<file path="config.mk">
export PLATFORM = asap7
export DESIGN_NAME = ca_row_writer
export DESIGN_NICKNAME = d
export VERILOG_FILES = /design/src/rtl/ca_pkg.sv /design/src/rtl/ca_row_writer.sv
export SDC_FILE = /design/constraint.sdc
export NUM_CORES = 1
export LEC_CHECK = 0
export BUFFER_PORTS_ARGS = -buffer_cell BUFx2_ASAP7_75t_R
export CORE_ASPECT_RATIO = 1.25
export CORE_UTILIZATION = 52
export CORNER = TC
export CTS_CLUSTER_DIAMETER = 20
export DETAILED_ROUTE_END_ITERATION = 7
export PLACE_DENSITY_LB_ADDON = 0.15
export SLEW_MARGIN = 10
export SYNTH_ARGS = -nofsm -noshare
export SYNTH_HDL_FRONTEND = slang
export SYNTH_SLANG_ARGS = --single-unit
</file>
<file path="constraint.sdc">
# times in ps, capacitances in fF
create_clock -name clk -period 1870 [get_ports clk]
set_clock_uncertainty 10 [all_clocks]
set_input_delay 374 -clock clk [delete_from_list [all_inputs] [get_ports clk]]
set_output_delay 374 -clock clk [all_outputs]
set_load 2 [all_outputs]
</file>
<file path="src/rtl/ca_pkg.sv">
// Shared state encoding, derived-size helpers and parameter legality checks
// for the cellular-automaton row writer.
package ca_pkg;

  localparam logic [1:0] ST_IDLE  = 2'd0;
  localparam logic [1:0] ST_ACK   = 2'd1;
  localparam logic [1:0] ST_WRITE = 2'd2;

  typedef enum logic [1:0] {
    IDLE  = ST_IDLE,
    ACK   = ST_ACK,
    WRITE = ST_WRITE
  } state_t;

  function automatic int calc_wpr(input int row_w, input int word_w);
    return row_w / word_w;
  endfunction

  function automatic int calc_addr_w(input int row_w, input int word_w, input int rows);
    return $clog2(rows * (row_w / word_w));
  endfunction

  function automatic int calc_ridx_w(input int rows);
    return $clog2(rows);
  endfunction

  // A one-word row still needs a 1-bit word counter.
  function automatic int calc_widx_w(input int wpr);
    return (wpr > 1) ? $clog2(wpr) : 1;
  endfunction

  function automatic bit params_ok(input int row_w, input int word_w, input int rows);
    return (word_w > 0) && (row_w >= word_w) && (row_w % word_w == 0) && (rows >= 2);
  endfunction

endpackage

</file>
<file path="src/rtl/ca_row_writer.sv">
// Captures one CA generation per load request and streams it, word by word,
// into a circular frame buffer whose oldest row is reported on top_row.
//
// state | meaning
// IDLE  | waiting for load; ca_row is captured on the edge load is seen
// ACK   | one-cycle ack to the core; first word is staged for the next cycle
// WRITE | presenting words to the frame buffer, holding while fb_ready=0
module ca_row_writer
  import ca_pkg::*;
#(
  parameter int ROW_W  = 512,
  parameter int WORD_W = 32,
  parameter int ROWS   = 512,
  localparam int WPR    = calc_wpr(ROW_W, WORD_W),
  localparam int ADDR_W = calc_addr_w(ROW_W, WORD_W, ROWS),
  localparam int RIDX_W = calc_ridx_w(ROWS),
  localparam int WIDX_W = calc_widx_w(WPR)
) (
  input  logic              clk,
  input  logic              reset,
  input  logic              load,
  input  logic [ROW_W-1:0]  ca_row,
  output logic              ack,
  output logic              fb_we,
  output logic [ADDR_W-1:0] fb_addr,
  output logic [WORD_W-1:0] fb_wdata,
  input  logic              fb_ready,
  output logic [RIDX_W-1:0] top_row,
  output logic              frame_done,
  output logic              busy
);

  if (!params_ok(ROW_W, WORD_W, ROWS)) begin : g_bad_params
    $error("ca_row_writer: ROW_W must be a multiple of WORD_W and ROWS must be >= 2");
  end

  state_t             state;
  logic [ROW_W-1:0]   row_sr;
  logic [WIDX_W-1:0]  word;
  logic [RIDX_W-1:0]  wr_row;
  logic               wrapped;
  logic               last_word;
  logic               row_wrap;
  logic [RIDX_W-1:0]  next_row;

  assign last_word = (word == WIDX_W'(WPR - 1));
  assign row_wrap  = (wr_row == RIDX_W'(ROWS - 1));
  assign next_row  = row_wrap ? '0 : wr_row + RIDX_W'(1);
  assign busy      = (state != IDLE);

  // The shift register always holds the next word to present in its low slice,
  // so the data path needs no variable part-select.
  always_ff @(posedge clk or posedge reset) begin
    if (reset) begin
      state      <= IDLE;
      row_sr     <= '0;
      word       <= '0;
      wr_row     <= '0;
      wrapped    <= 1'b0;
      top_row    <= '0;
      ack        <= 1'b0;
      fb_we      <= 1'b0;
      fb_addr    <= '0;
      fb_wdata   <= '0;
      frame_done <= 1'b0;
    end else begin
      ack        <= 1'b0;
      frame_done <= 1'b0;
      case (state)
        IDLE: begin
          if (load) begin
            row_sr <= ca_row;
            word   <= '0;
            ack    <= 1'b1;
            state  <= ACK;
          end
        end
        ACK: begin
          fb_we    <= 1'b1;
          fb_addr  <= ADDR_W'(wr_row) * ADDR_W'(WPR);
          fb_wdata <= row_sr[WORD_W-1:0];
          row_sr   <= row_sr >> WORD_W;
          state    <= WRITE;
        end
        WRITE: begin
          if (fb_ready) begin
            if (last_word) begin
              fb_we  <= 1'b0;
              state  <= IDLE;
              wr_row <= next_row;
              if (row_wrap) begin
                frame_done <= 1'b1;
                wrapped    <= 1'b1;
              end
              if (row_wrap || wrapped) top_row <= next_row;
            end else begin
              word     <= word + WIDX_W'(1);
              fb_addr  <= fb_addr + ADDR_W'(1);
              fb_wdata <= row_sr[WORD_W-1:0];
              row_sr   <= row_sr >> WORD_W;
            end
          end
        end
        default: state <= IDLE;
      endcase
    end
  end

endmodule

</file>
<file path="asap7_excerpts/config.mk">
# Excerpt of asap7/config.mk
# The design's config.mk overrides what is set with ?=.
export DONT_USE_CELLS          = *x1p*_ASAP7* *xp*_ASAP7*
export DONT_USE_CELLS          += SDF* ICG*
export IO_PLACER_H             ?= M4
export IO_PLACER_V             ?= M5
export PLACE_DENSITY ?= 0.60
export MIN_ROUTING_LAYER       ?= M2
export MIN_CLK_ROUTING_LAYER   ?= M4
export MAX_ROUTING_LAYER       ?= M7
</file>
<file path="asap7_excerpts/tech.lef">
# Excerpt of asap7/lef/asap7_tech_1x_201209.lef
LAYER M2
  TYPE ROUTING ;
  DIRECTION HORIZONTAL ;
  WIDTH 0.018 ;
  PITCH 0.045 0.036 ;
END M2
LAYER M3
  TYPE ROUTING ;
  DIRECTION VERTICAL ;
  PITCH 0.036 ;
  WIDTH 0.018 ;
END M3
LAYER M4
  TYPE ROUTING ;
  DIRECTION HORIZONTAL ;
  PITCH 0.048 ;
  WIDTH 0.024 ;
END M4
LAYER M5
  TYPE ROUTING ;
  DIRECTION VERTICAL ;
  PITCH 0.048 ;
  WIDTH 0.024 ;
END M5
LAYER M6
  TYPE ROUTING ;
  DIRECTION HORIZONTAL ;
  PITCH 0.064 ;
  WIDTH 0.032 ;
END M6
LAYER M7
  TYPE ROUTING ;
  DIRECTION VERTICAL ;
  PITCH 0.064 ;
  WIDTH 0.032 ;
  TYPE ROUTING ;
  DIRECTION VERTICAL ;
END M7
# Excerpt of asap7/lef/asap7sc7p5t_28_R_1x_220121a.lef
SITE asap7sc7p5t
  CLASS CORE ;
  SIZE 0.054 BY 0.270 ;
END asap7sc7p5t
</file>
<file path="asap7_excerpts/setRC.tcl">
# Excerpt of asap7/setRC.tcl
# kohm/um and fF/um, for estimates until the routed wires are extracted.
set_layer_rc -layer M2 -resistance 4.62311E-02 -capacitance 1.84542E-01
set_layer_rc -layer M3 -resistance 3.63251E-02 -capacitance 1.53955E-01
set_layer_rc -layer M4 -resistance 2.03083E-02 -capacitance 1.89434E-01
set_layer_rc -layer M5 -resistance 1.93005E-02 -capacitance 1.71593E-01
set_layer_rc -layer M6 -resistance 1.18619E-02 -capacitance 1.76146E-01
set_layer_rc -layer M7 -resistance 1.25311E-02 -capacitance 1.47030E-01
set_wire_rc -signal -resistance 3.23151E-02 -capacitance 1.73323E-01
set_wire_rc -clock -resistance 5.13971E-02 -capacitance 1.44549E-01
</file>
<file path="asap7_excerpts/cells.lib">
/* Parts of the Liberty data used for synthesis and timing (excerpt, values as in the source). It
   holds, for a selection of cell families, the type with the most instances after synthesis of run
   1. Some cells of the worst setup path after layout of run 1 are included. Some of that path's
   arcs have their delay table, with only the index points near the path's slews and loads. Further
   tables are examples, with their first few index points only. All files have the units and
   conditions of the first. Other cells, attributes and tables are omitted. */
/* asap7/lib/NLDM/asap7sc7p5t_AO_RVT_TT_nldm_211120.lib.gz */
library (asap7sc7p5t_AO_RVT_TT_nldm_211120) {
  delay_model : table_lookup;
  capacitive_load_unit (1,ff);
  leakage_power_unit : "1pW";
  time_unit : "1ps";
  voltage_unit : "1V";
  nom_temperature : 25;
  nom_voltage : 0.7;
  operating_conditions (PVT_0P7V_25C) {
    process : 1;
    temperature : 25;
    voltage : 0.7;
  }
  lu_table_template (delay_template_7x7_x1) {
    variable_1 : input_net_transition;
    variable_2 : total_output_net_capacitance;
  }
  cell (AOI21x1_ASAP7_75t_R) {
    area : 0.11664;
    leakage_power () {
      value : 126.959;
    }
    pin (Y) {
      direction : output;
      function : "(!A1 * !B) + (!A2 * !B)";
      timing () {
        related_pin : "A2";
        timing_sense : negative_unate;
        timing_type : combinational;
        cell_rise (delay_template_7x7_x1) {
          index_1 ("160, 320");
          index_2 ("0.36, 0.72");
          values ( \
            "26.1347, 29.6034", \
            "35.3782, 39.8761" \
          );
        }
      }
    }
    pin (A1) {
      direction : input;
      capacitance : 1.11252;
    }
    pin (A2) {
      direction : input;
      capacitance : 0.963289;
    }
    pin (B) {
      direction : input;
      capacitance : 1.13437;
    }
  }
}
/* asap7/lib/NLDM/asap7sc7p5t_INVBUF_RVT_TT_nldm_220122.lib.gz */
library (asap7sc7p5t_INVBUF_RVT_TT_nldm_211120) {
  lu_table_template (delay_template_7x7_x1) {
    variable_1 : input_net_transition;
    variable_2 : total_output_net_capacitance;
  }
  cell (BUFx2_ASAP7_75t_R) {
    area : 0.0729;
    leakage_power () {
      value : 136.426;
    }
    pin (Y) {
      direction : output;
      function : "A";
    }
    pin (A) {
      direction : input;
      capacitance : 0.534279;
    }
  }
  cell (BUFx3_ASAP7_75t_R) {
    area : 0.08748;
    pin (Y) {
      direction : output;
      function : "A";
      timing () {
        related_pin : "A";
        timing_sense : positive_unate;
        timing_type : combinational;
        cell_fall (delay_template_7x7_x1) {
          index_1 ("80, 160, 320");
          index_2 ("23.04, 46.08, 92.16");
          values ( \
            "63.009, 88.0221, 137.98", \
            "75.8811, 100.929, 150.946", \
            "93.6845, 118.575, 168.232" \
          );
        }
      }
    }
    pin (A) {
      direction : input;
      capacitance : 0.62959;
    }
  }
}
/* asap7/lib/NLDM/asap7sc7p5t_OA_RVT_TT_nldm_211120.lib.gz */
library (asap7sc7p5t_OA_RVT_TT_nldm_211120) {
  cell (OA211x2_ASAP7_75t_R) {
    area : 0.11664;
    leakage_power () {
      value : 158.446;
    }
    pin (Y) {
      direction : output;
      function : "(A1 * B * C) + (A2 * B * C)";
    }
    pin (A1) {
      direction : input;
      capacitance : 0.488092;
    }
    pin (A2) {
      direction : input;
      capacitance : 0.516908;
    }
    pin (B) {
      direction : input;
      capacitance : 0.393812;
    }
    pin (C) {
      direction : input;
      capacitance : 0.404454;
    }
  }
}
/* asap7/lib/NLDM/asap7sc7p5t_SEQ_RVT_TT_nldm_220123.lib */
library (asap7sc7p5t_SEQ_RVT_TT_nldm_220123) {
  power_lut_template (passive_power_template_7x1) {
    variable_1 : input_transition_time;
  }
  cell (DFFASRHQNx1_ASAP7_75t_R) {
    area : 0.37908;
    leakage_power () {
      value : 288.555;
    }
    pin (QN) {
      direction : output;
      function : "IQN";
    }
    pin (CLK) {
      direction : input;
      capacitance : 0.462899;
      internal_power () {
        when : "(!D * !RESETN * !SETN * !QN)";
        rise_power (passive_power_template_7x1) {
          index_1 ("5, 10");
          values ( \
            "0.267014, 0.264108" \
          );
        }
      }
    }
    pin (D) {
      direction : input;
      capacitance : 0.561679;
    }
    pin (RESETN) {
      direction : input;
      capacitance : 0.73979;
    }
    pin (SETN) {
      direction : input;
      capacitance : 1.07945;
    }
    ff (IQN,IQNN) {
      clear : "!SETN";
      clocked_on : "CLK";
      next_state : "!D";
      preset : "!RESETN";
    }
  }
}
/* asap7/lib/NLDM/asap7sc7p5t_SIMPLE_RVT_TT_nldm_211120.lib.gz */
library (asap7sc7p5t_SIMPLE_RVT_TT_nldm_211120) {
  lu_table_template (delay_template_7x7_x1) {
    variable_1 : input_net_transition;
    variable_2 : total_output_net_capacitance;
  }
  cell (AND2x2_ASAP7_75t_R) {
    area : 0.08748;
    pin (Y) {
      direction : output;
      function : "(A * B)";
      timing () {
        related_pin : "B";
        timing_sense : positive_unate;
        timing_type : combinational;
        cell_rise (delay_template_7x7_x1) {
          index_1 ("10, 20, 40");
          index_2 ("1.44, 2.88");
          values ( \
            "21.042, 24.6474", \
            "24.0901, 27.6689", \
            "29.1856, 32.8519" \
          );
        }
      }
    }
    pin (A) {
      direction : input;
      capacitance : 0.483326;
    }
    pin (B) {
      direction : input;
      capacitance : 0.526322;
    }
  }
  cell (NAND2x1_ASAP7_75t_R) {
    area : 0.08748;
    leakage_power () {
      value : 91.2355;
    }
    pin (Y) {
      direction : output;
      function : "(!A) + (!B)";
    }
    pin (A) {
      direction : input;
      capacitance : 0.990183;
    }
    pin (B) {
      direction : input;
      capacitance : 0.990331;
    }
  }
  cell (NAND3x1_ASAP7_75t_R) {
    area : 0.16038;
    pin (Y) {
      direction : output;
      function : "(!A) + (!B) + (!C)";
      timing () {
        related_pin : "C";
        timing_sense : negative_unate;
        timing_type : combinational;
        cell_fall (delay_template_7x7_x1) {
          index_1 ("10, 20");
          index_2 ("5.76, 11.52, 23.04");
          values ( \
            "24.3774, 40.4482, 72.559", \
            "26.4373, 42.5182, 74.6238" \
          );
        }
      }
    }
    pin (A) {
      direction : input;
      capacitance : 1.29358;
    }
    pin (B) {
      direction : input;
      capacitance : 1.26033;
    }
    pin (C) {
      direction : input;
      capacitance : 1.208;
    }
  }
  cell (NOR2x2_ASAP7_75t_R) {
    area : 0.1458;
    pin (Y) {
      direction : output;
      function : "(!A * !B)";
      timing () {
        related_pin : "B";
        timing_sense : negative_unate;
        timing_type : combinational;
        cell_fall (delay_template_7x7_x1) {
          index_1 ("20, 40, 80");
          index_2 ("23.04, 46.08, 92.16");
          values ( \
            "48.2054, 85.619, 160.568", \
            "55.2911, 92.6431, 167.442", \
            "69.9344, 107.437, 181.927" \
          );
        }
      }
    }
    pin (A) {
      direction : input;
      capacitance : 1.93079;
    }
    pin (B) {
      direction : input;
      capacitance : 2.05083;
    }
  }
}
</file>
======== Word-level counts from Yosys, hierarchy flattened ========
Index checks and enable logic that the tools add are counted.
storage, ports and cells
  register bits after elaboration ......... 585
  input port bits ......................... 516
  logic and storage cells ................. 64
  output and inout bits ................... 58
cells by class
  eq/ne operators ......................... 8
  reduce and logical (&&, ||, !) cells .... 14
  mux-type cells .......................... 28
  add/subtract/negate cells ............... 3
operators with widths
  operator                                             number
  two-way mux 512 bit                                  3
  case mux 512 bit (3 select lines)                    1
  two-way mux 32 bit                                   2
  case mux 32 bit (2 select lines)                     1
  two-way mux 13 bit                                   2
  case mux 13 bit (2 select lines)                     1
  AND reduction 4 bit                                  4
  adder 13 x 1 -> 13 bit, second input constant        1
  two-way mux 4 bit                                    3
  AND reduction 3 bit                                  4
  adder 9 x 1 -> 9 bit, second input constant          1
  equality test 9 bit, second input constant           1
  two-way mux 9 bit                                    1
  two-way mux 1 bit                                    8
  inequality test 2 bit, second input constant         4
  case mux 4 bit (2 select lines)                      1
  two-way mux 2 bit                                    3
  case mux 2 bit (3 select lines)                      1
  nonzero test 2 bit                                   3
  adder 4 x 1 -> 4 bit, second input constant          1
  equality test 4 bit, second input constant           1
  nonzero test 3 bit                                   1
  equality test 2 x 1 -> 1 bit, second input constant  1
  equality test 2 bit, second input constant           1
  other kinds (3)                                      3

======== Logic depth before layout (Yosys ltp) ========
Gate-level depths: netlist of run 1.
  word-level depth ........................ 5
  mapped depth ............................ 10

======== Worst setup path before layout of run 1 ========
Ideal clock, no wire load.
  path type ............................... input-to-reg
  from .................................... in fb_ready
  to ...................................... reg row_sr[100]
  arrival time ............................ 584.6 ps
  data required time ...................... 1834.2 ps
  path slack .............................. 1249.6 ps
  stages .................................. 9
  library setup time ...................... 25.8 ps
  buffers on the path ..................... 4
  path through ............................ AND2x2 > AND3x1 > BUFx6f > OR3x1 > BUFx6f > BUFx12f > BUFx6f > OA211x2 > AOI21x1
on the way
  cells in the longest elaborated chain, start to end .. 2
ends and longest elaborated chain
  what                             RTL line              RTL
  start: declaration               ca_row_writer.sv:27   input logic fb_ready,
  inequality test 2 bit (no line)  -
  AND reduction 4 bit (no line)    -
  end signal: assignment           ca_row_writer.sv:72   row_sr <= ca_row;
  end signal: assignment           ca_row_writer.sv:82   row_sr <= row_sr >> WORD_W;
  end signal: assignment           ca_row_writer.sv:100  row_sr <= row_sr >> WORD_W;
  end: declaration                 ca_row_writer.sv:38   logic [ROW_W-1:0] row_sr;
Every way passes these cells.
A chain may end at the register's enable or synchronous reset.

======== Worst setup path after layout of run 1 ========
  from .................................... in fb_ready
  to ...................................... reg row_sr[172]
The elaborated chain is that of the path after synthesis.

======== The excerpt's cells in the synthesized netlist of run 1 ========
cells by type
  library cell      number  area of all instances (um^2)
  DFFASRHQNx1       585     221.762
  NAND2x1           520     45.490
  OA211x2           486     56.687
  AOI21x1           483     56.337
  BUFx2             215     15.674
  AND2x2            10      0.875
  BUFx3             2       0.175
  NAND3x1           1       0.160
  other types (20)  310     27.454
  total             2612    424.613

======== Cell delays on the worst setup path of the routed design of run 1 ========
With extracted wires. A load is pins plus wire; the timer also models wire resistance, so a delay can differ from the table's value at that load.
start of the path
  path type ............................... input-to-reg
  arrival at the input port ............... 374.0 ps
arcs
  library cell  timing arc  transitions   wire delay to the input (ps)  slew at the input (ps)  output load (fF)  arc delay (ps)
  BUFx2         A to Y      rise to rise  0.0                           0.1                     1.41              15.3
  AND2x2        B to Y      rise to rise  0.1                           10.5                    1.91              22.3
  NAND3x1       C to Y      rise to fall  0.1                           16.0                    10.47             37.2
  NAND2x1       A to Y      fall to rise  3.3                           83.7                    2.86              44.5
  NOR2x2        B to Y      rise to fall  0.2                           48.3                    46.28             88.1
  BUFx3         A to Y      fall to fall  12.0                          195.1                   55.84             107.8
  BUFx10        A to Y      fall to fall  17.4                          154.1                   118.19            77.5
  AOI21x1       A2 to Y     fall to rise  72.3                          239.6                   0.64              33.8
at the end point
  arrival time ............................ 906.0 ps
  data required time ...................... 1931.4 ps
  path slack .............................. 1025.3 ps

==> results of run 1 <==
worst reg2reg max path, delay by kind of cell, from the launching register on:
family                    cells  stage delay [ps]
DFF                           1               55
and+or+nand+nor               1               68
xor gates and xnor gates      1              108
buffers and inverters         5              476
AOI/OAI and AO/OA             2               59
kinds of logic (layout without fill, tap and decap cells):
group                    count (synthesis)  in the layout
XOR/XNOR                                13             13
adder cells (fa/ha/maj)                  1              1
flip-flops                             585            585
other                                    1            585
AO/OA/AOI/OAI                         1071           1071
AND/OR/NAND/NOR                        597            597
buffers and inverters                  344            764
flip-flops by register name, summed over array words and instances, names as in the netlist, 2 cells and up:
| signal | flops |
|---|---|
| row_sr | 512 |
| fb_wdata | 32 |
| fb_addr | 13 |
| top_row | 9 |
| wr_row | 9 |
| word | 4 |
| state | 2 |
area by class of cell:
cell class / count / area [um2] / share of cell area [%]
flip-flops and latches: 585 / 221.8 / 44.38
multi-input cells: 1682 / 178.8 / 35.78
repair buffers: 605 / 47.20 / 9.446
tie cells: 585 / 25.59 / 5.121
clock buffers: 43 / 11.42 / 2.285
well taps: 296 / 8.631 / 1.728
inverters: 103 / 4.607 / 0.9221
clock inverters: 13 / 1.662 / 0.3327
where the power goes:
| part | leakage, nW | internal (W) | total, W | switching, W |
|---|---|---|---|---|
| logic | 182 | 0.000450 | 0.00103 | 0.000582 |
| clock network | 19.2 | 0.000132 | 0.000263 | 0.000131 |
| registers | 107 | 0.000664 | 0.000812 | 0.000149 |
| total | 309 | 0.00125 | 0.00211 | 0.000862 |
layout by cell type (no fill, tap or decap):
| master | n |
|---|---|
| BUFx8 | 8 |
| BUFx10 | 9 |
| NAND2x1 | 520 |
| OA21x2 | 41 |
| OAI21x1 | 6 |
| XNOR2x2 | 9 |
| OR3x1 | 16 |
| AOI21x1 | 483 |
| OR4x1 | 13 |
| OR2x2 | 8 |
| AO21x1 | 17 |
| INVx5 | 4 |
| BUFx24 | 5 |
| NOR2x2 | 1 |
| TIEHIx1 | 585 |
| AOI211x1 | 1 |
| BUFx16f | 28 |
| MAJx2 | 1 |
| NAND3x1 | 1 |
| AND4x1 | 1 |
| INVx8 | 1 |
| CKINVDCx10 | 1 |
| BUFx6f | 5 |
| NOR2x1 | 14 |
| AOI22x1 | 2 |
| INVx3 | 4 |
| BUFx3 | 17 |
| OR5x1 | 2 |
| DFFASRHQNx1 | 585 |
| AO32x1 | 35 |
| AND2x2 | 10 |
| CKINVDCx6p67 | 1 |
| XOR2x2 | 4 |
| AND3x1 | 11 |
| INVx4 | 3 |
| OA211x2 | 486 |
| BUFx2 | 576 |
| INVx1 | 102 |
stage by stage:
step                hold WS [ps]  std cells  utilization [%]  total power, W
global placement           46.50       3851            59.65        0.001824
detailed placement         47.22       3851            59.65        0.001843
floorplan                  44.76       3196                -        0.001747
finish                     45.87       3912            61.53        0.002107
CTS                        46.66       3907            61.26        0.002100
global route               47.69       3912            61.53        0.002184
per-layer routing:
layer | track usage, % | routed length [um]
M7 | 0 | 0
M6 | 0 | 1
M5 | 4.434 | 578
M4 | 4.665 | 1378
M3 | 25.22 | 5001
M2 | 29.25 | 3312
path summary, 6_finish.rpt:
path,start,end,slack [ps],depth (start not counted)
max,fb_ready,row_sr[172]$_DFFE_PP0P_,1025,8
max reg2reg,state[0]$_DFFE_PP0P_,row_sr[199]$_DFFE_PP0P_,1064,9
min,row_sr[222]$_DFFE_PP0P_,row_sr[222]$_DFFE_PP0P_,46,1
max in group asynchronous,reset,row_sr[395]$_DFFE_PP0P_,1258,5
min in group asynchronous,reset,fb_wdata[1]$_DFFE_PP0P_,264,2
min reg2reg,row_sr[222]$_DFFE_PP0P_,row_sr[222]$_DFFE_PP0P_,46,1
==> results by group, run 1 <==
Worst setup path
  • Crit path launch type: input pin
  • CP endpoint kind: flop
  • Worst-path cell chain: BUFx2, AND2x2, NAND3x1, NAND2x1, NOR2x2, BUFx3, BUFx10, AOI21x1
  • Worst EP arrival: 906 ps
  • Largest stage delay on the critical path: 108 ps
  • Crit Path Max Fanout: 105
  • Required time worst endpoint: 1931 ps
  • CP delay by family, top: buffers and inverters
  • Crit path kind: input pin to flop
  • Worst path bufs/invs: 3
  • Crit path max-delay cell type: BUFx3

STA
  • # setup viols final: 0
  • Slew margin rel.: 5.354%
  • Setup TNS: 0 ps
  • Post-route setup slack: 1025 ps
  • Least-Margin Pin Slew: 302.9 ps
  • Max-slew violations: 0
  • Unrepaired setup endpoints after global routing: false
  • Final hold vios: 0
  • Minimum clock period: 844.7 ps
  • Fmax: 1184 MHz
  • Final worst path period share: 45.17%

Yosys
  • YS warnings: 1
  • Compound-Gate Fraction of Synth Area: 29.19%
  • Post-Syn Instances: 2612
  • Register area share after synthesis: 52.23%
  • Top_reg_cell synth: DFFASRHQNx1
  • Adder-Cell Fraction of Synth Area: 0.03090%
  • Post-synthesis area per instance: 0.1626 um2
  • Commonest cells post-synth: DFFASRHQNx1 (585), NAND2x1 (520), OA211x2 (486)
  • Number of library cell types mapped by synthesis: 28
  • Synth area leader: DFFASRHQNx1
  • Xor and xnor area share after synthesis: 0.4910%
  • Simple logic cell fraction of the synthesized area: 12.38%
  • Yosys top cell area share: 52.23%
  • Largest family of logic cells by synthesized area: compound AO/OA/AOI/OAI gates
  • Cell with the most instances after synthesis: DFFASRHQNx1
  • Dominant cells by area after synthesis: DFFASRHQNx1 (52%), OA211x2 (13%), AOI21x1 (13%), NAND2x1 (11%), BUFx2 (3.7%)
  • Post-synthesis cell area: 424.6 um2
  • Async set or reset register ratio after synthesis: 100.0%
  • Flops & latches, synth: 585

Routing
  • Drt wl/cell: 2.626 um
  • Iter 0 DRT Violations: 1219
  • Residual DRC count: 0
  • Vias: 29770
  • Antenna Violating Nets Remaining: 0
  • Via-per-instance ratio: 7.610
  • Pre-antenna DRT Iters: 4
  • WL final: 10270 um

Floorplanning
  • Row cnt: 118
  • Horiz. Die Dim: 27.56 um
  • Die height: 33.95 um
  • Die area: 935.5 um2
  • Placeable Area: 812.0 um2
  • I/O pin count: 574
  • Initial Util: 52.29%

Clock network
  • H-tree Lvls: 1
  • Clk buf depth: 3
  • Post-CTS Hold Buffers: 0
  • Post CTS Setup Buffer Count: 0
  • Clock-pin slew on the worst setup and hold paths: 19 ps
  • Clock Root Buffer: BUFx8
  • Clock insertion delay at the later pin of the skew report: 108 ps
  • CTS tree: done
  • CTS sink cnt: 585
  • Total CTS buffers: 31
  • PostCTS Resize Cnt: 0

Global route
  • Largest net degree at the start of global routing: 182
  • Vias in the first global route: 27010
  • Total track usage: 12.83%
  • First-pass GRT wire length: 15410 um
  • Total grt overflow: 0

Final layout
  • Final #Nets: 4109
  • Fill cell count: 4171
  • Ant diodes: 0
  • Ratio of cells with drive above 1 in the final layout: 33.79%
  • Finished Cell Area: 499.6 um2
  • Area Overhead vs Synth: 17.67%

Power and ir drop
  • Worst VDD drop: 0.001525 V
  • Static Leak: 308.6 nW
  • Pwr Density: 4218 nW/um2

Run status
  • Outcome: complete, no violations

Placed design
  • Placed inst area: 484.4 um2
  • Hpwl dp: 7569 um
  • I/O Buffers: 573
  • Routability Congestion: 0.6102
  • Setup WS pre-CTS: 971.3 ps

Worst hold path
  • Min-Delay Path Class: flop to flop

Flow run
  • Maxcap violations: 0
No activity file was read; power rests on OpenSTA's default activity.
==> run 2, diff against run 1 <==
--- a/config.mk
+++ b/config.mk
@@ -7,7 +7,7 @@
 export LEC_CHECK = 0
 export BUFFER_PORTS_ARGS = -buffer_cell BUFx2_ASAP7_75t_R
 export CORE_ASPECT_RATIO = 1.25
-export CORE_UTILIZATION = 52
+export CORE_UTILIZATION = 55
 export CORNER = TC
 export CTS_CLUSTER_DIAMETER = 20
 export DETAILED_ROUTE_END_ITERATION = 7
==> constraint.sdc (replaced) <==
# times in ps, capacitances in fF
create_clock -name clk -period 840 [get_ports clk]
set_clock_uncertainty 10 [all_clocks]
set_input_delay 168 -clock clk [delete_from_list [all_inputs] [get_ports clk]]
set_output_delay 168 -clock clk [all_outputs]
set_load 2 [all_outputs]
==> results by group, run 2 (synthesized netlist as in run 1, its figures left out) <==
Run status
  • Outcome: complete, no violations

Final layout
  • Fill cell count: 3824 (-8.3%)
  • Ratio of cells with drive above 1 in the final layout: 34.07% (+0.27 points)
  • Most flops, register: row_sr
  • Finished Cell Area: 500.3 um2 (+0.13%)
  • Max reg flops: 512 (unchanged)
  • Final #Nets: 4123 (+0.34%)
  • Ant diodes: 0 (unchanged)
  • Area taken by multi-input logic gates: 178.8 um2 (unchanged)
  • Area Overhead vs Synth: 17.82%
  • Most frequent cells in the layout: DFFASRHQNx1 (585), TIEHIx1 (585), BUFx2 (578)
  • FF/Latch Area: 221.8 um2 (unchanged)
  • Largest regs: row_sr x512, fb_wdata x32, fb_addr x13

Clock network
  • Post CTS Setup Buffer Count: 0 (unchanged)
  • CTS sink cnt: 585 (unchanged)
  • Clock Root Buffer: BUFx8
  • Clk buf depth: 3 (unchanged)
  • H-tree Lvls: 1 (unchanged)
  • Clock-pin slew on the worst setup and hold paths: 18 ps (about the same)
  • CTS tree: done
  • Post-CTS Hold Buffers: 0 (unchanged)
  • Total CTS buffers: 30 (-3.2%)
  • PostCTS Resize Cnt: 0 (unchanged)
  • Clock insertion delay at the later pin of the skew report: 104 ps (-4 ps)

Worst setup path
  • Crit path max-delay cell type: XNOR2x2
  • Worst path bufs/invs: 3 (unchanged)
  • R2r startpoint: state[0]$_DFFE_PP0P_
  • Critical path launch point: state[0]$_DFFE_PP0P_
  • Crit path launch type: flop
  • CP delay by family, top: buffers and inverters
  • Crit Path Max Fanout: 136 (+30%)
  • Required time worst endpoint: 905 ps (-1027 ps)
  • WP depth: 6 (-2)
  • Crit path kind: flop to flop
  • Worst-path cell chain: BUFx3, XNOR2x2, BUFx24, BUFx24, OA211x2, AOI21x1
  • Worst EP arrival: 668 ps (-238 ps)
  • Largest stage delay on the critical path: 101 ps (-7 ps)
  • CP endpoint kind: flop
  • Crit-path most repeated cell: BUFx24
  • Worst R2R Path Depth: 6 (-3)

Placed design
  • I/O Buffers: 573 (unchanged)
  • Hpwl dp: 7658 um (+1.2%)
  • Routability Congestion: 0.6348 (+4.0%)
  • Placed inst area: 483.9 um2 (about the same)

STA
  • Least-Margin Pin Slew: 288.5 ps (-14.37 ps)
  • Minimum clock period: 603.1 ps
  • Slew margin rel.: 9.844% (+4.5 points)
  • Fin Hold WS: 45.74 ps (-0.1341 ps)
  • Max-slew violations: 0 (unchanged)
  • Final hold vios: 0 (unchanged)
  • Fmax: 1658 MHz
  • # setup viols final: 0 (unchanged)
  • Final worst path period share: 71.80%
  • Setup TNS: 0 ps (unchanged)
  • Unrepaired setup endpoints after global routing: false

Routing
  • Drt wl/cell: 2.635 um (+0.35%)
  • Via-per-instance ratio: 7.791 (+2.4%)
  • Pre-antenna DRT Iters: 4 (unchanged)
  • WL final: 10170 um (-1.0%)
  • Vias: 30070 (+0.99%)
  • M4 WL post-DR: 1443 um (+4.7%)
  • Iter 0 DRT Violations: 1117 (-8.4%)
  • Residual DRC count: 0 (unchanged)
  • M2 WL: 3179 um (-4.0%)
  • Antenna Violating Nets Remaining: 0 (unchanged)
  • M3 WL: 5096 um (+1.9%)

Global route
  • Largest net degree at the start of global routing: 202 (+11%)
  • First-pass GRT wire length: 15330 um (-0.49%)
  • Total grt overflow: 0 (unchanged)
  • Total track usage: 13.33% (+0.50 points)
  • Vias in the first global route: 27080 (+0.26%)

Worst hold path
  • Min-Delay Path Class: flop to flop
  • Worst hold stages: 1 (unchanged)
  • Hold_sp: row_sr[374]$_DFFE_PP0P_

Floorplanning
  • Placeable Area: 762.9 um2 (-6.1%)
  • Row cnt: 114 (-3.4%)
  • Die height: 33.06 um (-2.6%)
  • Die area: 887.8 um2 (-5.1%)
  • I/O pin count: 574 (unchanged)
  • Initial Util: 55.66% (+3.4 points)
  • Horiz. Die Dim: 26.85 um (-2.6%)

Power and ir drop
  • Static Leak: 312.3 nW (+1.2%)
  • Worst VDD drop: 0.004375 V (+190%)
  • Pwr Density: 9426 nW/um2 (+120%)

Flow run
  • Maxcap violations: 0 (unchanged)
-- run 2: cell count changes in the layout (fill, tap and decap cells not counted), sizes merged --
| cell | delta |
|---|---|
| BUF | +16 |
| INV | -1 |
-- run 2: per-stage QoR --
stage	util, %	worst slack, ps	power [W]	cells
after floorplan	-	125.2	0.003883	3196
after global placement	63.43	291.7	0.004064	3795
after detailed placement	63.43	282.5	0.004114	3795
after CTS	65.11	306.4	0.004675	3851
after global routing	65.57	250.9	0.004868	3859
final	65.57	236.9	0.004716	3859
-- run 2: layout make-up --
class	count	share of cell area [%]
flip-flops and latches	585	44.33
multi-input cells	1682	35.74
repair buffers	620	9.988
tie cells	585	5.115
clock buffers	44	2.270
well taps	228	1.329
inverters	103	0.9297
clock inverters	12	0.3031
-- run 2: per-layer routing --
| layer | global-route usage [%] | part of all wire (%) | vias up |
|---|---|---|---|
| M5 | 3.602 | 4.2 | 16 |
| M6 | 0 | 0.039 | 12 |
| M2 | 30.81 | 31 | 16860 |
| M4 | 4.226 | 14 | 316 |
| M1 | - | - | 10610 |
| M3 | 27.09 | 50 | 2253 |
| M7 | 0.06819 | 0.12 | - |
-- run 2: worst paths after layout --
check	slack, ps	end
max in group asynchronous	482	row_sr[422]$_DFFE_PP0P_
setup reg to reg	237	row_sr[294]$_DFFE_PP0P_
setup / recovery	237	row_sr[294]$_DFFE_PP0P_
hold / removal	46	row_sr[374]$_DFFE_PP0P_
hold reg to reg	46	row_sr[374]$_DFFE_PP0P_
min in group asynchronous	68	fb_addr[3]$_DFFE_PP0P_
-- run 2: power by group --
part           internal (W)  leakage, nW  switching (W)
Clock              0.000289         18.8       0.000285
Sequential          0.00148          107       0.000333
Combinational       0.00103          186        0.00130
Total               0.00279          312        0.00192
==> run 3, diff against run 2 <==
==> constraint.sdc (replaced) <==
# times in ps, capacitances in fF
create_clock -name clk -period 560 [get_ports clk]
set_clock_uncertainty 10 [all_clocks]
set_input_delay 112 -clock clk [delete_from_list [all_inputs] [get_ports clk]]
set_output_delay 112 -clock clk [all_outputs]
set_load 2 [all_outputs]
==> results by group, run 3 (synthesized netlist as in run 1, its figures left out) <==
Routing
  • Via-per-instance ratio: 7.804 (+0.16%)
  • M2 WL: 3224 um (+1.4%)
  • M4 WL post-DR: 1480 um (+2.6%)
  • Drt wl/cell: 2.653 um (+0.69%)
  • Vias: 30180 (+0.37%)
  • Antenna Violating Nets Remaining: 0 (unchanged)
  • M3 WL: 5043 um (-1.0%)
  • WL final: 10260 um (+0.89%)
  • Residual DRC count: 0 (unchanged)
  • Pre-antenna DRT Iters: 5 (+1)
  • Iter 0 DRT Violations: 1254 (+12%)

Clock network
  • Clk buf depth: 3 (unchanged)
  • Post-CTS Hold Buffers: 0 (unchanged)
  • Total CTS buffers: 30 (unchanged)
  • Clock Root Buffer: BUFx8
  • CTS tree: done
  • Clock insertion delay at the later pin of the skew report: 107 ps (+3 ps)
  • Post CTS Setup Buffer Count: 0 (unchanged)
  • CTS sink cnt: 585 (unchanged)
  • H-tree Lvls: 1 (unchanged)
  • Clock-pin slew on the worst setup and hold paths: 23 ps (+5 ps)
  • PostCTS Resize Cnt: 0 (unchanged)

STA
  • Minimum clock period: 648.4 ps (+45.26 ps)
  • Unrepaired setup endpoints after global routing: false
  • Final hold vios: 0 (unchanged)
  • Max-slew violations: 95 (+95)
  • Final worst path period share: 115.8% (+44 points)
  • # setup viols final: 124 (+124)
  • Least-Margin Pin Slew: 408.6 ps (+120.1 ps)
  • Post-route setup slack: -88.40 ps (-325.3 ps)
  • Fin Hold WS: 10.50 ps (-35.24 ps)
  • Fmax: 1542 MHz (-7.0%)
  • Slew margin rel.: -27.69% (-38 points)

Global route
  • First-pass GRT wire length: 15430 um (+0.68%)
  • Vias in the first global route: 27180 (+0.37%)
  • Largest net degree at the start of global routing: 226 (+12%)
  • Total track usage: 13.43% (+0.098 points)
  • Total grt overflow: 0 (unchanged)

Worst setup path
  • Crit path launch type: flop
  • Required time worst endpoint: 628 ps (-277 ps)
  • Critical path launch point: state[1]$_DFFE_PP0P_
  • R2r setup slk: -88 ps (-325 ps)
  • Worst R2R Path Depth: 7 (+1)
  • Worst path bufs/invs: 3 (unchanged)
  • Largest stage delay on the critical path: 134 ps (+33 ps)
  • Worst-path cell chain: INVx1, AND3x1, OR3x1, BUFx24, BUFx24, OA211x2, AOI21x1
  • Crit path kind: flop to flop
  • Crit-path most repeated cell: BUFx24
  • Worst EP arrival: 717 ps (+49 ps)
  • Crit path max-delay cell type: OA211x2
  • CP endpoint kind: flop
  • R2r startpoint: state[1]$_DFFE_PP0P_
  • Crit Path Max Fanout: 197 (+45%)
  • CP delay by family, top: compound AO/OA/AOI/OAI gates
  • WP depth: 7 (+1)
  • Reg-to-Reg End: row_sr[362]$_DFFE_PP0P_
  • Worst Setup EP: row_sr[362]$_DFFE_PP0P_

Floorplanning
  • Placeable Area: 762.9 um2 (unchanged)
  • Die area: 887.8 um2 (unchanged)
  • Initial Util: 55.66% (unchanged)
  • Horiz. Die Dim: 26.85 um (unchanged)
  • I/O pin count: 574 (unchanged)
  • Row cnt: 114 (unchanged)
  • Die height: 33.06 um (unchanged)

Final layout
  • Fill cell count: 3837 (+0.34%)
  • Most frequent cells in the layout: DFFASRHQNx1 (585), TIEHIx1 (585), BUFx2 (575)
  • Area Overhead vs Synth: 17.71% (about the same)
  • Ant diodes: 0 (unchanged)
  • Most flops, register: row_sr
  • Largest regs: row_sr x512, fb_wdata x32, fb_addr x13
  • Max reg flops: 512 (unchanged)
  • Ratio of cells with drive above 1 in the final layout: 34.21% (+0.14 points)
  • Final #Nets: 4131 (+0.19%)
  • Final cell count without fillers: 3867 (+0.21%)

Placed design
  • Hpwl dp: 7761 um (+1.4%)
  • Placed insts: 3810 (+0.40%)
  • I/O Buffers: 573 (unchanged)
  • Routability Congestion: 0.6189 (-2.5%)

Run status
  • Violated checks: slew limit, setup timing
  • Outcome: complete, but fails checks

Worst hold path
  • Min-Delay Path Class: input pin to flop

Power and ir drop
  • Pwr Density: 14130 nW/um2 (+50%)
  • Static Leak: 311.2 nW (-0.37%)
  • Power Total: 0.007065 W (+50%)
  • Worst VDD drop: 0.007943 V (+82%)

Flow run
  • Maxcap violations: 0 (unchanged)
run 3: where the power goes:
group          total [W]  internal (W)  switching [W]
registers        0.00272       0.00222       0.000500
logic            0.00350       0.00153        0.00196
clock network   0.000850      0.000407       0.000443
total            0.00706       0.00416        0.00291
run 3: area by class of cell:
class | instances | area, um2 | share of cell area [%]
Clock buffer | 37 | 10.35 | 2.071
Timing Repair Buffer | 628 | 49.79 | 9.962
Tap cell | 228 | 6.648 | 1.330
Clock inverter | 19 | 2.202 | 0.4405
Inverter | 103 | 4.680 | 0.9364
Multi-Input combinational cell | 1682 | 178.8 | 35.77
Tie cell | 585 | 25.59 | 5.120
Sequential cell | 585 | 221.8 | 44.37
run 3: through the flow:
stage / setup WS (ps) / util, % / area [um2] / TNS (ps)
2_1_floorplan: 38.45 / - / 450.2 / 0
3_3_place_gp: 94.02 / 63.81 / 486.8 / 0
3_5_place_dp: 95.65 / 63.81 / 486.8 / 0
4_1_cts: 89.88 / 65.46 / 499.4 / 0
5_1_grt: 0.7318 / 65.51 / 499.8 / 0
6_report: -88.40 / 65.51 / 499.8 / -7322
run 3: worst register-to-register path, stage by stage, from the launching register on:
cell	delay [ps]
DFFASRHQNx1	103
INVx1	51
AND3x1	48
OR3x1	56
BUFx24	40
BUFx24	35
OA211x2	260
AOI21x1	17
run 3: worst min path at each step:
stage	from	to	slack, ps	cells after the start
after CTS	load	ack$_DFF_PP0_	10	2
after global routing	load	ack$_DFF_PP0_	8	2
final	load	ack$_DFF_PP0_	10	2
after global placement	row_sr[90]$_DFFE_PP0P_	row_sr[90]$_DFFE_PP0P_	46	1
after detailed placement	row_sr[134]$_DFFE_PP0P_	row_sr[134]$_DFFE_PP0P_	47	1
after floorplan	top_row[6]$_DFFE_PP0P_	top_row[6]$_DFFE_PP0P_	45	1
run 3: layer usage:
metal  up-vias  global-route usage, %
M7           -                      0
M6           2                0.04160
M5          14                  4.030
M4         320                  4.201
M3        2279                  26.78
M2       16940                  31.41
M1       10630                      -
